==> src/rtl/tpu_job_sequencer.sv <==
// -----------------------------------------------------------------------------
// tpu_job_sequencer
//
// Host-side command sequencer for the tpuv1 memory-mapped port.
//
// It takes one matrix job as a stream of DATAW words: DIM A rows, then DIM
// B rows. It turns that job into tpuv1 bus writes in this order:
//   - A rows
//   - B rows
//   - a clear of every C half-row
//   - a start write
// It then waits for the systolic array, reads every C half-row back, and
// returns the half-rows on an output valid/ready stream.
//
// Address map (tpu_addr):
//   A row r        : 0x100 + 8*r
//   B row r        : 0x200 + 8*r
//   C row r, half h: 0x300 + 16*r + 8*h
//   start          : 0x400
//   idle           : 0x000
//
// Optional feature, selected by the TPU_SEQ_ACCUM_EN macro:
//   When defined, a job started with accum=1 skips the C clear. The new
//   product then accumulates onto the previous job's result. When the macro
//   is not defined, the accum port is present but ignored.
//
// Ports:
//   clk        clock
//   rst_n      synchronous active-low reset
//   job_start  one-cycle pulse; begins a job when idle
//   accum      keep existing C contents (TPU_SEQ_ACCUM_EN builds only)
//   in_valid   input word valid
//   in_ready   sequencer accepts input word
//   in_data    A rows (DIM words) then B rows (DIM words)
//   out_valid  result word valid
//   out_ready  consumer accepts result word
//   out_data   C half-row, 4 x BITS_C, element 0 in the LSBs
//   busy       high from the cycle after an accepted job_start until DONE exits
//   done       one-cycle pulse after the last result is accepted
//   tpu_addr   tpuv1 address (registered)
//   tpu_r_w    tpuv1 read/write, 1 = write (registered)
//   tpu_dout   tpuv1 write data (registered)
//   tpu_din    tpuv1 read data, combinational from tpu_addr
// -----------------------------------------------------------------------------
module tpu_job_sequencer #(
  parameter int BITS_AB     = 8,
  parameter int BITS_C      = 16,
  parameter int DIM         = 8,
  parameter int ADDRW       = 16,
  parameter int DATAW       = 64,
  parameter int WAIT_CYCLES = 3*DIM+2
) (
  input  logic             clk,
  input  logic             rst_n,
  input  logic             job_start,
  input  logic             accum,
  input  logic             in_valid,
  output logic             in_ready,
  input  logic [DATAW-1:0] in_data,
  output logic             out_valid,
  input  logic             out_ready,
  output logic [DATAW-1:0] out_data,
  output logic             busy,
  output logic             done,
  output logic [ADDRW-1:0] tpu_addr,
  output logic             tpu_r_w,
  output logic [DATAW-1:0] tpu_dout,
  input  logic [DATAW-1:0] tpu_din
);

  localparam int CW       = $clog2(2*DIM) + 1;
  localparam int WW       = $clog2(WAIT_CYCLES + 1);
  localparam int ROW_BITS = DIM * BITS_AB;
  // Number of DATAW-wide half-rows that hold the whole C matrix.
  localparam int C_WORDS  = (DIM * DIM * BITS_C) / DATAW;

  localparam logic [ADDRW-1:0] A_BASE     = ADDRW'(32'h100);
  localparam logic [ADDRW-1:0] B_BASE     = ADDRW'(32'h200);
  localparam logic [ADDRW-1:0] C_BASE     = ADDRW'(32'h300);
  localparam logic [ADDRW-1:0] START_ADDR = ADDRW'(32'h400);

  localparam logic [CW-1:0] LAST_ROW = CW'(DIM - 1);
  localparam logic [CW-1:0] LAST_C   = CW'(C_WORDS - 1);

  typedef enum logic [2:0] {
    IDLE,
    LOAD_A,
    LOAD_B,
    CLR_C,
    START,
    WAIT,
    READ_C,
    DONE
  } state_t;

  state_t           state;
  logic [CW-1:0]    beat_cnt;
  logic [WW-1:0]    wait_cnt;
  logic [DATAW-1:0] row_word;
  logic             skip_clear;

  // A and B rows use DIM*BITS_AB bits. Any bits above that are forced to zero.
  assign row_word = DATAW'(in_data[ROW_BITS-1:0]);

  // Every tpuv1 region uses an 8-byte stride per DATAW word.
  function automatic logic [ADDRW-1:0] word_addr(input logic [ADDRW-1:0] base,
                                                 input logic [CW-1:0]    idx);
    return base + (ADDRW'(idx) << 3);
  endfunction

`ifdef TPU_SEQ_ACCUM_EN
  logic accum_flag;

  // accum is only meaningful at the moment a job is accepted.
  always_ff @(posedge clk) begin
    if (!rst_n) begin
      accum_flag <= 1'b0;
    end else if (state == IDLE && job_start) begin
      accum_flag <= accum;
    end
  end

  assign skip_clear = accum_flag;
`else
  logic unused_accum;

  assign unused_accum = accum;
  assign skip_clear   = 1'b0;
`endif

  always_ff @(posedge clk) begin
    if (!rst_n) begin
      state     <= IDLE;
      beat_cnt  <= '0;
      wait_cnt  <= '0;
      in_ready  <= 1'b0;
      out_valid <= 1'b0;
      out_data  <= '0;
      busy      <= 1'b0;
      done      <= 1'b0;
      tpu_addr  <= '0;
      tpu_r_w   <= 1'b0;
      tpu_dout  <= '0;
    end else begin
      // NOTE: state and registered outputs use non-blocking assignments only.
      // That lets the idle-bus defaults below be overridden later in the same
      // block without any ordering hazard.
      tpu_addr <= '0;
      tpu_r_w  <= 1'b0;
      tpu_dout <= '0;
      done     <= 1'b0;

      case (state)
        IDLE: begin
          if (job_start) begin
            state    <= LOAD_A;
            busy     <= 1'b1;
            in_ready <= 1'b1;
            beat_cnt <= '0;
          end
        end

        LOAD_A: begin
          if (in_valid && in_ready) begin
            tpu_addr <= word_addr(A_BASE, beat_cnt);
            tpu_r_w  <= 1'b1;
            tpu_dout <= row_word;
            if (beat_cnt == LAST_ROW) begin
              state    <= LOAD_B;
              beat_cnt <= '0;
            end else begin
              beat_cnt <= beat_cnt + CW'(1);
            end
          end
        end

        LOAD_B: begin
          if (in_valid && in_ready) begin
            tpu_addr <= word_addr(B_BASE, beat_cnt);
            tpu_r_w  <= 1'b1;
            tpu_dout <= row_word;
            if (beat_cnt == LAST_ROW) begin
              state    <= skip_clear ? START : CLR_C;
              in_ready <= 1'b0;
              beat_cnt <= '0;
            end else begin
              beat_cnt <= beat_cnt + CW'(1);
            end
          end
        end

        CLR_C: begin
          // One zero write per cycle. tpu_dout already defaults to zero.
          tpu_addr <= word_addr(C_BASE, beat_cnt);
          tpu_r_w  <= 1'b1;
          if (beat_cnt == LAST_C) begin
            state    <= START;
            beat_cnt <= '0;
          end else begin
            beat_cnt <= beat_cnt + CW'(1);
          end
        end

        START: begin
          tpu_addr <= START_ADDR;
          tpu_r_w  <= 1'b1;
          wait_cnt <= WW'(WAIT_CYCLES);
          state    <= WAIT;
        end

        WAIT: begin
          if (wait_cnt == '0) begin
            // Present the first C address so its data is ready next cycle.
            state    <= READ_C;
            beat_cnt <= '0;
            tpu_addr <= C_BASE;
          end else begin
            wait_cnt <= wait_cnt - WW'(1);
          end
        end

        READ_C: begin
          // The read address stays put until the current word is accepted.
          // out_data therefore always matches tpu_addr while out_valid is high.
          tpu_addr <= tpu_addr;
          if (!out_valid) begin
            out_data  <= tpu_din;
            out_valid <= 1'b1;
          end else if (out_ready) begin
            out_valid <= 1'b0;
            if (beat_cnt == LAST_C) begin
              state    <= DONE;
              done     <= 1'b1;
              beat_cnt <= '0;
              tpu_addr <= '0;
            end else begin
              beat_cnt <= beat_cnt + CW'(1);
              tpu_addr <= word_addr(C_BASE, beat_cnt + CW'(1));
            end
          end
        end

        DONE: begin
          busy  <= 1'b0;
          state <= IDLE;
        end

        default: begin
          state <= IDLE;
        end
      endcase
    end
  end

endmodule

==> config.mk <==
export PLATFORM = ihp-sg13g2
export DESIGN_NAME = tpu_job_sequencer
export DESIGN_NICKNAME = d
export VERILOG_FILES = /design/src/rtl/tpu_job_sequencer.sv
export SDC_FILE = /design/constraint.sdc
export NUM_CORES = 1
export LEC_CHECK = 0
export ABC_AREA = 1
export BUFFER_PORTS_ARGS = -buffer_cell sg13g2_buf_2
export CAP_MARGIN = 20
export CORE_ASPECT_RATIO = 1.2
export CORE_MARGIN = 20
export CORE_UTILIZATION = 40
export DETAILED_ROUTE_END_ITERATION = 6
export GPL_TIMING_DRIVEN = 0
export PLACE_DENSITY = 0.78
export SYNTH_ARGS = -nofsm -noshare
export SYNTH_HDL_FRONTEND = slang
export SYNTH_SLANG_ARGS = --single-unit
==> constraint.sdc <==
create_clock -name clk -period 1.6 [get_ports clk]
set_input_delay 0.08 -clock clk [delete_from_list [all_inputs] [get_ports clk]]
set_output_delay 0.08 -clock clk [all_outputs]
set_load 0.05 [all_outputs]
==> impl_metrics.csv, run 1 <==
group,metric,value,unit
status,status,"finished, violations left",
status,violations,"fanout limit",
clock_network,cts_buffers,49,
power,power.density,637,mW/mm^2
floorplanning,start_util,41.2,%
worst_setup_path,cp.required,1.85,ns
timing,setup_viol,0,
worst_setup_path,critical_path.max_stage_delay,0.23,ns
clock_network,clock_latency,0.37,ns
worst_setup_path,worstSetupStartpointType,"flip-flop",
clock_network,cts_buffer_depth,3,
hold_path,hold_depth,3,
timing,setup_tns,0,ns
timing,finalHoldViolations,0,
timing,max_freq,650,MHz
grt,grt_antenna_before_repair,0,
logic_synthesis,yosys_register_bits,154,
power,clockPowerShare,35.4,%
final_layout,area_growth,65.2,%
route,ant_nets,0,
worst_setup_path,r2r_start,"state[0]",
power,p_leak,754,nW
hold_path,hold_start,"out_ready",
power,power.internal,9.45,mW
grt,grt_use_total,10.7,%
floorplanning,num_io_pins,283,
route,drcViolationCount,0,
logic_synthesis,synth-seq-area-share,65.2,%
timing,worst_pin_slew,0.293,ns
placement,place_inst,1082,
floorplanning,die_w,195,um
route,via_per_inst,5.13,
worst_setup_path,path_max_fanout,8,
placement,port_buffers,272,
timing,drv_slew,0,
clock_network,cts_tree,"done",
logic_synthesis,yosys-top-cells-area,"dfrbpq_1 (65%), a21oi_1 (7.1%), o21ai_1 (6.7%)",
route,wl_per_cell,28.1,um
logic_synthesis,yosysTopAreaCell,"dfrbpq_1",
power,p_switching,2.74,mW
grt,grt_pass1_vias,6433,
grt,grt_pass1_wl,51900,um
floorplanning,die-area,0.0442,mm^2
power,sw_frac_of_total,22.4,%
floorplanning,num_rows,48,
final_layout,final_cells,1272,
logic_synthesis,synth_common_cells,"dfrbpq_1 (154), a21oi_1 (90), o21ai_1 (85), inv_1 (75), nor2b_1 (70)",
power,pwr-share-comb,16.7,%
floorplanning,tapCellCount,0,
logic_synthesis,syn_avg_cell_area,18.7,um^2
route,drt_pass1_iterations,5,
hold_path,hold_path.class,"in2reg",
timing,post-route-period-util,96.2,%
clock_network,cts.reportedPaths.clkPinSlew,0.03,ns
timing,slew-limit-headroom,88.3,%
logic_synthesis,synthFlopType,"dfrbpq_1",
placement,hpwl,23600,um
power,seqPwrFrac,47.9,%
final_layout,layout-drive-gt1-share,29.5,%
worst_setup_path,worstSetupEndpointType,"flip-flop",
grt,grt_max_degree,17,
flow_run,max_cap_violations,0,
floorplanning,core,0.0281,mm^2
logic_synthesis,synth_area,0.0116,mm^2
logic_synthesis,synthCells,619,
timing,finClkSkew,0.0109,ns
logic_synthesis,yosysMostFrequentCell,"dfrbpq_1",
worst_setup_path,reg2regPathDepth,10,
placement,pre_cts_ws,-0.0425,ns
logic_synthesis,netlist.area_leader.share,65.2,%
clock_network,h-tree-depth,5,
grt,gr-total-overflow,0,
timing,worst_slack,0.0605,ns
clock_network,clockRootBuffer,"buf_8",
route,drtIter0Drc,429,
worst_setup_path,crit_chain,"inv_4 -> nand2_2 -> nor2_2 -> nand2b_2 -> buf_4 -> buf_2 -> buf_8 -> buf_1 -> o21ai_1 -> a21oi_1",
timing,drv_fanout,1,
logic_synthesis,synth-warning-count,1,
route,route.vias.total,6521,
clock_network,clkSinkCount,154,
final_layout,fin_nets,1402,
worst_setup_path,cp_data_arrival_time,1.79,ns
route,drt-total-wl,35800,um
worst_setup_path,crit_start,"state[0]",
floorplanning,die_y,226,um
final_layout,num_antenna_cells,0,
worst_setup_path,crit_slowest_cell,"dfrbpq_1",
timing,min_period,1.54,ns
power,vdd_drop_max,8.52,mV
placement,routabilityCongestion,0.633,
worst_setup_path,timing_worst_setup_path_type,"reg2reg",
logic_synthesis,synthDistinctLibCells,27,
power by group through the flow:
stage / clock, mW / combinational [mW] / sequential [mW]
after floorplan: 0 / 0.843 / 6.24
after detailed placement: 0 / 1.78 / 5.87
after global routing: 4.53 / 2.19 / 5.86
after CTS: 4.32 / 1.98 / 5.83
after global placement: 0 / 1.73 / 5.86
final: 4.31 / 2.04 / 5.84
through the flow:
step | hold WS, ns | utilization [%] | cell area [um^2] | total power, mW
2_1_floorplan | 0.170 | - | 12700 | 7.08
3_3_place_gp | 0.233 | 54.1 | 15200 | 7.58
3_5_place_dp | 0.232 | 54.9 | 15400 | 7.65
4_1_cts | 0.00257 | 67.8 | 19100 | 12.1
5_1_grt | 0.0190 | 68.0 | 19100 | 12.6
6_report | 0.0112 | 68.0 | 19100 | 12.2
final cells by class:
cell class / count / area, um^2
clock buffer: 49 / 1500
inverter: 83 / 474
sequential: 154 / 7550
tie: 162 / 1180
fill: 1217 / 9000
multi-input combinational: 339 / 3030
timing repair buffer: 438 / 4850
clock inverter: 6 / 32.7
buffer: 41 / 513
worst max-delay path, delay by kind of cell, from the launching register on:
family	cells	cell delay, ns
simple gates	3	0.35
compound gates	2	0.23
buf+inv	5	0.59
flops	1	0.23
routing by layer:
| layer | track usage (%) | vias up | routed length, um |
|---|---|---|---|
| Metal1 | - | 3257 | - |
| Metal4 | 0.475 | 4 | 1590 |
| Metal5 | 0.0471 | - | 72 |
| Metal3 | 15.8 | 228 | 15200 |
| Metal2 | 27.8 | 3032 | 18900 |
sequential cells by signal, summed over array words and instances, names as in the netlist:
| signal | cells |
|---|---|
| out_data | 64 |
| busy | 1 |
| tpu_dout | 64 |
| state | 3 |
| beat_cnt | 5 |
| done | 1 |
| tpu_r_w | 1 |
| tpu_addr | 8 |
| in_ready | 1 |
| wait_cnt | 5 |
| out_valid | 1 |
layout by cell type, fill, tap and decap left out, drive strengths merged, types with 4 or more instances in the layout:
| cell | n |
|---|---|
| nand2b | 4 |
| nand2 | 42 |
| inv | 89 |
| buf | 399 |
| nor2 | 27 |
| dlygate4sd3 | 129 |
| a21oi | 90 |
| dfrbpq | 154 |
| nand3 | 11 |
| tiehi | 154 |
| o21ai | 85 |
| nor3 | 4 |
| nor2b | 70 |
| tielo | 8 |
kinds of logic (layout without fill, tap and decap cells):
group	Yosys count	count (layout)	share of synthesized area, %
compound gates	175	175	13.7
simple gates	162	162	12.2
flops	154	154	65.2
buf+inv	124	617	8.53
other cells	2	162	0.125
xor+xnor	2	2	0.251
final timing paths:
check                           slack (ns)           end
worst max-delay path                  0.06  out_data[50]
worst min-delay path                  0.01          done
worst max register to register        0.06  out_data[50]
worst min register to register        0.28  out_data[20]
repair_timing:
| item | 4_1_cts | 5_1_grt |
|---|---|---|
| resized for setup | 1 | 4 |
| setup buffers | 0 | 6 |
| hold buffers | 129 | 0 |
| endpoints found under the setup margin | 34 | 58 |
| endpoints found under the hold margin | 130 | 0 |
| pin swaps | 0 | 1 |
No activity file was read; power rests on OpenSTA's default activity.
==> run 2, diff against run 1 <==
--- a/config.mk
+++ b/config.mk
@@ -5,10 +5,8 @@
 export SDC_FILE = /design/constraint.sdc
 export NUM_CORES = 1
 export LEC_CHECK = 0
-export ABC_AREA = 1
 export BUFFER_PORTS_ARGS = -buffer_cell sg13g2_buf_2
 export CAP_MARGIN = 20
-export CORE_ASPECT_RATIO = 1.2
 export CORE_MARGIN = 20
 export CORE_UTILIZATION = 40
 export DETAILED_ROUTE_END_ITERATION = 6
==> run 2 against run 1 <==
Effect of this change:
- sequential power decreased by 9.8%
- via count increased by 5.6%
- largest power group unchanged
- worst setup slack better by 0.025 ns
- count of clock-buffer cells in the layout stayed put
- combinational power decreased by 69%
- highest routed layer unchanged
- design area up 2.5%
- flip-flop and latch count stayed put
- the flow still finishes with violations (fanout limit)
- worst hold slack better by 0.037 ns
- final cell count increased by 1.4%
==> impl_metrics.csv, run 2 <==
group,metric,value,unit
worst_setup_path,worstSetupStartpointType,"flip-flop",
status,violations,"fanout limit",
timing,drv_slew,0,
power,p_leak,796,nW
floorplanning,die_w,213,um
worst_setup_path,reg2regPathDepth,12,
placement,port_buffers,272,
power,vdd_drop_max,6.36,mV
power,p_switching,1.65,mW
route,drt-total-wl,37100,um
grt,grt_pass1_vias,7122,
logic_synthesis,synth_comb_area_leader,"simple AND/OR/NAND/NOR gates",
final_layout,fin_nets,1420,
worst_setup_path,cp_data_arrival_time,1.75,ns
placement,routabilityCongestion,0.618,
grt,gr-total-overflow,0,
worst_setup_path,path_max_fanout,8,
placement,place_area,0.0159,mm^2
logic_synthesis,yosys-top-cells-area,"dfrbpq_1 (63%), o21ai_1 (7.1%), a21oi_1 (6.5%)",
worst_setup_path,worstSetupEndpointType,"flip-flop",
logic_synthesis,synthFlopType,"dfrbpq_1",
clock_network,cts_tree,"done",
status,status,"finished, violations left",
power,clockPowerShare,42.3,%
power,power.internal,8.57,mW
route,drt_pass1_iterations,6,
logic_synthesis,netlist.area_leader.share,63.1,%
power,power.density,521,mW/mm^2
worst_setup_path,cp.required,1.84,ns
final_layout,final_area,0.0196,mm^2
flow_run,max_cap_violations,0,
route,drcViolationCount,0,
timing,slew-limit-headroom,89.7,%
timing,max_freq,660,MHz
power,pwr-share-comb,6.1,%
hold_path,hold_path_end,"busy",
placement,hpwl,24600,um
timing,min_period,1.51,ns
hold_path,hold_start,"job_start",
grt,grt_max_degree,17,
logic_synthesis,synthCells,630,
worst_setup_path,reg2reg_slack,0.09,ns
power,sw_frac_of_total,16.2,%
logic_synthesis,synth_common_cells,"dfrbpq_1 (154), o21ai_1 (93), a21oi_1 (86), nand2_1 (81), and2_1 (70)",
clock_network,h-tree-depth,5,
worst_setup_path,r2r-end,"out_data[16]",
floorplanning,die-area,0.0453,mm^2
final_layout,mostFrequentLayoutCells,"buf_2 (293), dfrbpq_1 (154), tiehi (154), dlygate4sd3_1 (129), o21ai_1 (93)",
timing,post-route-period-util,94.7,%
logic_synthesis,syn_avg_cell_area,19.0,um^2
final_layout,top_regs,"out_data (64), tpu_dout (64), tpu_addr (8)",
route,route.vias.total,6886,
logic_synthesis,synth-simple-area-share,15.4,%
power,seqPwrFrac,51.6,%
floorplanning,num_io_pins,283,
final_layout,area_growth,64.1,%
timing,finalHoldViolations,0,
clock_network,cts.reportedPaths.clkPinSlew,0.03,ns
timing,drv_fanout,1,
logic_synthesis,synth_area,0.0119,mm^2
clock_network,cts_buffer_depth,3,
final_layout,num-fill-cells,1294,
clock_network,cts_buffers,49,
route,drtIter0Drc,478,
hold_path,hold_path.class,"in2reg",
worst_setup_path,timing_worst_setup_path_type,"reg2reg",
floorplanning,die_y,213,um
timing,hold-worst-slack,0.0478,ns
route,wl_per_cell,28.7,um
final_layout,final_common_cell,"buf_2",
final_layout,layout-drive-gt1-share,29.8,%
route,ant_nets,0,
floorplanning,start_util,40.8,%
logic_synthesis,synth_mux_area_share,0.152,%
logic_synthesis,synth_compound_area_share,14.9,%
final_layout,num_antenna_cells,0,
clock_network,clkSinkCount,154,
route,via_per_inst,5.34,
floorplanning,tapCellCount,0,
grt,grt_pass1_wl,54800,um
floorplanning,core,0.0293,mm^2
logic_synthesis,yosys_register_bits,154,
logic_synthesis,synth-seq-area-share,63.1,%
grt,grt_antenna_before_repair,0,
logic_synthesis,synth-warning-count,1,
hold_path,hold_depth,5,
clock_network,clock_latency,0.37,ns
final_layout,final_core_util,66.9,%
grt,grt_use_total,10.9,%
timing,setup_tns,0,ns
clock_network,clockRootBuffer,"buf_8",
floorplanning,num_rows,45,
logic_synthesis,yosysTopAreaCell,"dfrbpq_1",
logic_synthesis,synth_xor_area_share,0.121,%
logic_synthesis,synthDistinctLibCells,36,
worst_setup_path,r2r_start,"state[2]",
logic_synthesis,yosysMostFrequentCell,"dfrbpq_1",
timing,worst_pin_slew,0.258,ns
power,total_power,10.2,mW
timing,finClkSkew,0.0103,ns
timing,grt_setup_unrepaired,"no",
timing,setup_viol,0,
==> run 2: cell types whose count changed in the layout (fill, tap and decap cells not counted), moves of 13 or more <==
cell,delta
nand2_1,+45
and2_1,+69
buf_2,+13
inv_1,-67
nor2b_1,-62
==> run 2: per-layer routing <==
layer / GRT usage [%] / part of all wire [%] / vias to the layer above / wire length, um
Metal5: 0 / 0.040 / - / 15
Metal4: 0.671 / 5.2 / 3 / 1910
Metal3: 16.6 / 44 / 273 / 16100
Metal2: 27.8 / 51 / 3222 / 19000
Metal1: - / - / 3388 / -
==> run 2: repair_timing <==
item / in CTS / in global routing
resized for setup: 11 / 7
setup endpoints to repair: 62 / 47
setup buffers: 0 / 0
hold buffers: 129 / 0
pin swaps: 0 / 1
endpoints found under the hold margin: 131 / 0
==> run 2: critical path, stage by stage (launching register included) <==
cell and delay [ns]:
dfrbpq_1 0.17, buf_4 0.09, buf_4 0.12, nand3b_1 0.11
buf_4 0.11, buf_4 0.10, nor2_2 0.07, buf_8 0.08
buf_4 0.13, buf_8 0.10, buf_4 0.12, nand2_1 0.10
a21oi_2 0.08
==> run 2: final cells by class <==
class,instances,area (um^2),share of cell area (%)
sequential,154,7540,38.5
timing repair buffer,445,4950,25.3
multi-input combinational,405,3650,18.6
clock buffer,49,1500,7.67
tie,162,1180,6.00
buffer,59,682,3.48
inverter,10,58.1,0.296
clock inverter,6,32.7,0.167
==> run 2: worst max-delay path by stage <==
stage              start      endpoint  slack (ns)
2_1_floorplan  out_valid   beat_cnt[1]        0.50
6_report        state[2]  out_data[16]        0.09
5_1_grt         state[2]  out_data[22]       0.007
3_3_place_gp    in_ready  tpu_dout[61]        0.45
4_1_cts         state[2]  out_data[58]        0.04
3_5_place_dp    state[2]  out_data[58]       -0.40
==> run 2: through the flow <==
stage | worst slack (ns) | std cells
2_1_floorplan | 0.501 | 790
3_3_place_gp | 0.450 | 1062
3_5_place_dp | -0.396 | 1106
4_1_cts | 0.0400 | 1290
5_1_grt | 0.00694 | 1290
6_report | 0.0855 | 1290
==> run 2: cells by family after synthesis <==
| group | Yosys count |
|---|---|
| and+or+nand+nor | 212 |
| AOI/OAI and AO/OA | 191 |
| DFF | 154 |
| buffers and inverters | 69 |
| other | 2 |
| xor gates and xnor gates | 1 |
| muxes | 1 |
==> run 2: power by group through the flow <==
stage / sequential, mW / combinational (mW) / clock, mW
floorplan: 5.36 / 0.179 / 0
global placement: 5.31 / 0.378 / 0
detailed placement: 5.31 / 0.392 / 0
CTS: 5.27 / 0.592 / 4.34
global route: 5.27 / 0.667 / 4.55
finish: 5.27 / 0.624 / 4.32
==> run 3, diff against run 2 <==
==> constraint.sdc (replaced) <==
create_clock -name clk -period 1.6 [get_ports clk]
set_input_delay 0.32 -clock clk [delete_from_list [all_inputs] [get_ports clk]]
set_output_delay 0.32 -clock clk [all_outputs]
set_load 0.05 [all_outputs]
==> run 3 against run 2 <==
Effect of this change:
- die area unchanged
- sequential power about the same
- flip-flop and latch count did not move
- global-route usage decreased by 2.0 points
- critical endpoint is now out_data[28]
- the run still ends with fanout limit unresolved
- register-to-register slack gained 0.03 ns
- clock skew down 0.00052 ns
==> impl_metrics.csv, run 3 (synthesis results as in run 2) <==
group,metric,value,unit
timing,grt_setup_unrepaired,"no",
final_layout,num-fill-cells,1521,
grt,grt_max_degree,17,
timing,setup_tns,0,ns
hold_path,hold_path.class,"in2reg",
floorplanning,die_w,213,um
placement,hpwl,24600,um
timing,drv_slew,0,
final_layout,num_antenna_cells,0,
timing,finClkSkew,0.00977,ns
power,power.density,570,mW/mm^2
clock_network,cts_buffers,49,
route,wl_metal2,14700,um
hold_path,hold_path_end,"tpu_dout[28]",
worst_setup_path,reg2reg_slack,0.11,ns
route,route.metal3.wl,15000,um
placement,place_area,0.0159,mm^2
timing,worst_slack,0.113,ns
placement,routabilityCongestion,0.618,
route,wl_per_cell,26.0,um
route,drt-total-wl,30200,um
route,metal4_length,473,um
final_layout,fin_nets,1291,
final_layout,layout-drive-gt1-share,32.9,%
final_layout,final_area,0.0175,mm^2
route,drtIter0Drc,313,
grt,gr-total-overflow,0,
floorplanning,die-area,0.0453,mm^2
floorplanning,start_util,40.8,%
final_layout,top_regs,"out_data (64), tpu_dout (64), tpu_addr (8)",
clock_network,clkSinkCount,154,
grt,grt_antenna_before_repair,0,
worst_setup_path,path_max_fanout,8,
hold_path,hold_start,"in_data[28]",
route,route.vias.total,5827,
worst_setup_path,crit_start,"state[2]",
route,drt_pass1_iterations,4,
worst_setup_path,r2r_start,"state[2]",
power,total_power,9.96,mW
worst_setup_path,timing_worst_setup_path_type,"reg2reg",
route,ant_nets,0,
clock_network,cts_buffer_depth,3,
clock_network,postCtsSetupRepairBufs,0,
flow_run,max_cap_violations,0,
worst_setup_path,worstSetupEndpointType,"flip-flop",
timing,worst_pin_slew,0.258,ns
final_layout,mostFrequentLayoutCells,"buf_2 (294), dfrbpq_1 (154), tiehi (154), o21ai_1 (93), a21oi_1 (86)",
clock_network,cts_tree,"done",
clock_network,h-tree-depth,5,
clock_network,clock_latency,0.37,ns
placement,pre_cts_ws,-0.396,ns
floorplanning,num_rows,45,
clock_network,clockRootBuffer,"buf_8",
timing,max_freq,672,MHz
timing,drv_fanout,1,
floorplanning,core,0.0293,mm^2
worst_setup_path,r2r-end,"out_data[28]",
grt,grt_pass1_vias,6321,
worst_setup_path,cp_data_arrival_time,1.73,ns
hold_path,hold_depth,2,
power,vdd_drop_max,6.08,mV
placement,port_buffers,272,
timing,slew-limit-headroom,89.7,%
grt,grt_use_total,8.96,%
final_layout,final_common_cell,"buf_2",
route,via_per_inst,5.02,
timing,post-route-period-util,93.0,%
grt,grt_pass1_wl,45300,um
clock_network,cts.reportedPaths.clkPinSlew,0.03,ns
final_layout,final_core_util,59.6,%
power,p_leak,866,nW
timing,setup_viol,0,
floorplanning,die_y,213,um
status,status,"finished, violations left",
timing,min_period,1.49,ns
route,drcViolationCount,0,
timing,finalHoldViolations,0,
status,violations,"fanout limit",
worst_setup_path,cp.required,1.84,ns
final_layout,area_growth,46.3,%
floorplanning,tapCellCount,0,
worst_setup_path,reg2regPathDepth,12,
worst_setup_path,worstSetupStartpointType,"flip-flop",
floorplanning,num_io_pins,283,
[run 3: cell count changes in the layout (fill, tap and decap cells not counted)]
cell and change:
dlygate4sd3_1 -129, buf_4 -2, buf_1 +1, buf_2 +1
a21oi_2 -1, a21oi_1 +1
[run 3: timing repair]
item	in CTS	in global routing
setup endpoints to repair	62	35
hold endpoints to repair	0	0
hold buffers	0	0
gates resized for setup	11	3
[run 3: layer usage]
metal | GRT usage [%] | up-vias | share of wire (%)
Metal5 | 0 | - | 0.040
Metal3 | 15.7 | 106 | 50
Metal1 | - | 3124 | -
Metal2 | 20.7 | 2593 | 49
Metal4 | 0 | 4 | 1.6
[run 3: worst max-delay path: stages (launching register included)]
cell	delay, ns
dfrbpq_1	0.17
buf_4	0.09
buf_4	0.11
nand3b_1	0.12
buf_4	0.11
buf_4	0.10
nor2_2	0.07
buf_8	0.08
buf_4	0.13
buf_8	0.10
buf_2	0.12
nand2_1	0.07
a21oi_1	0.07
[run 3: final cells by class]
cell class,instances,area (um^2),share of cell area (%)
sequential,154,7540,43.2
timing repair buffer,316,2830,16.2
clock inverter,6,32.7,0.187
multi-input combinational,405,3650,20.9
inverter,10,58.1,0.332
tie,162,1180,6.73
buffer,59,682,3.90
clock buffer,49,1500,8.61
[run 3: how the worst max path moves through the flow]
stage	to	slack, ns	cells past startpoint
after floorplan	beat_cnt[1]	0.50	6
after global placement	tpu_dout[61]	0.27	6
after detailed placement	out_data[58]	-0.40	12
after CTS	out_data[58]	0.04	12
after global routing	out_data[27]	0.001	12
final	out_data[28]	0.11	12
[run 3: metrics by stage]
stage,hold WS (ns),cells
4_1_cts,0.0763,1161
3_5_place_dp,0.296,1106
2_1_floorplan,0.285,790
5_1_grt,0.0695,1161
6_report,0.0965,1161
3_3_place_gp,0.294,1062
[run 3: power breakdown]
group | switching (mW) | internal [mW]
sequential | 0.00882 | 5.26
clock | 1.32 | 2.97
combinational | 0.239 | 0.163
total | 1.56 | 8.40
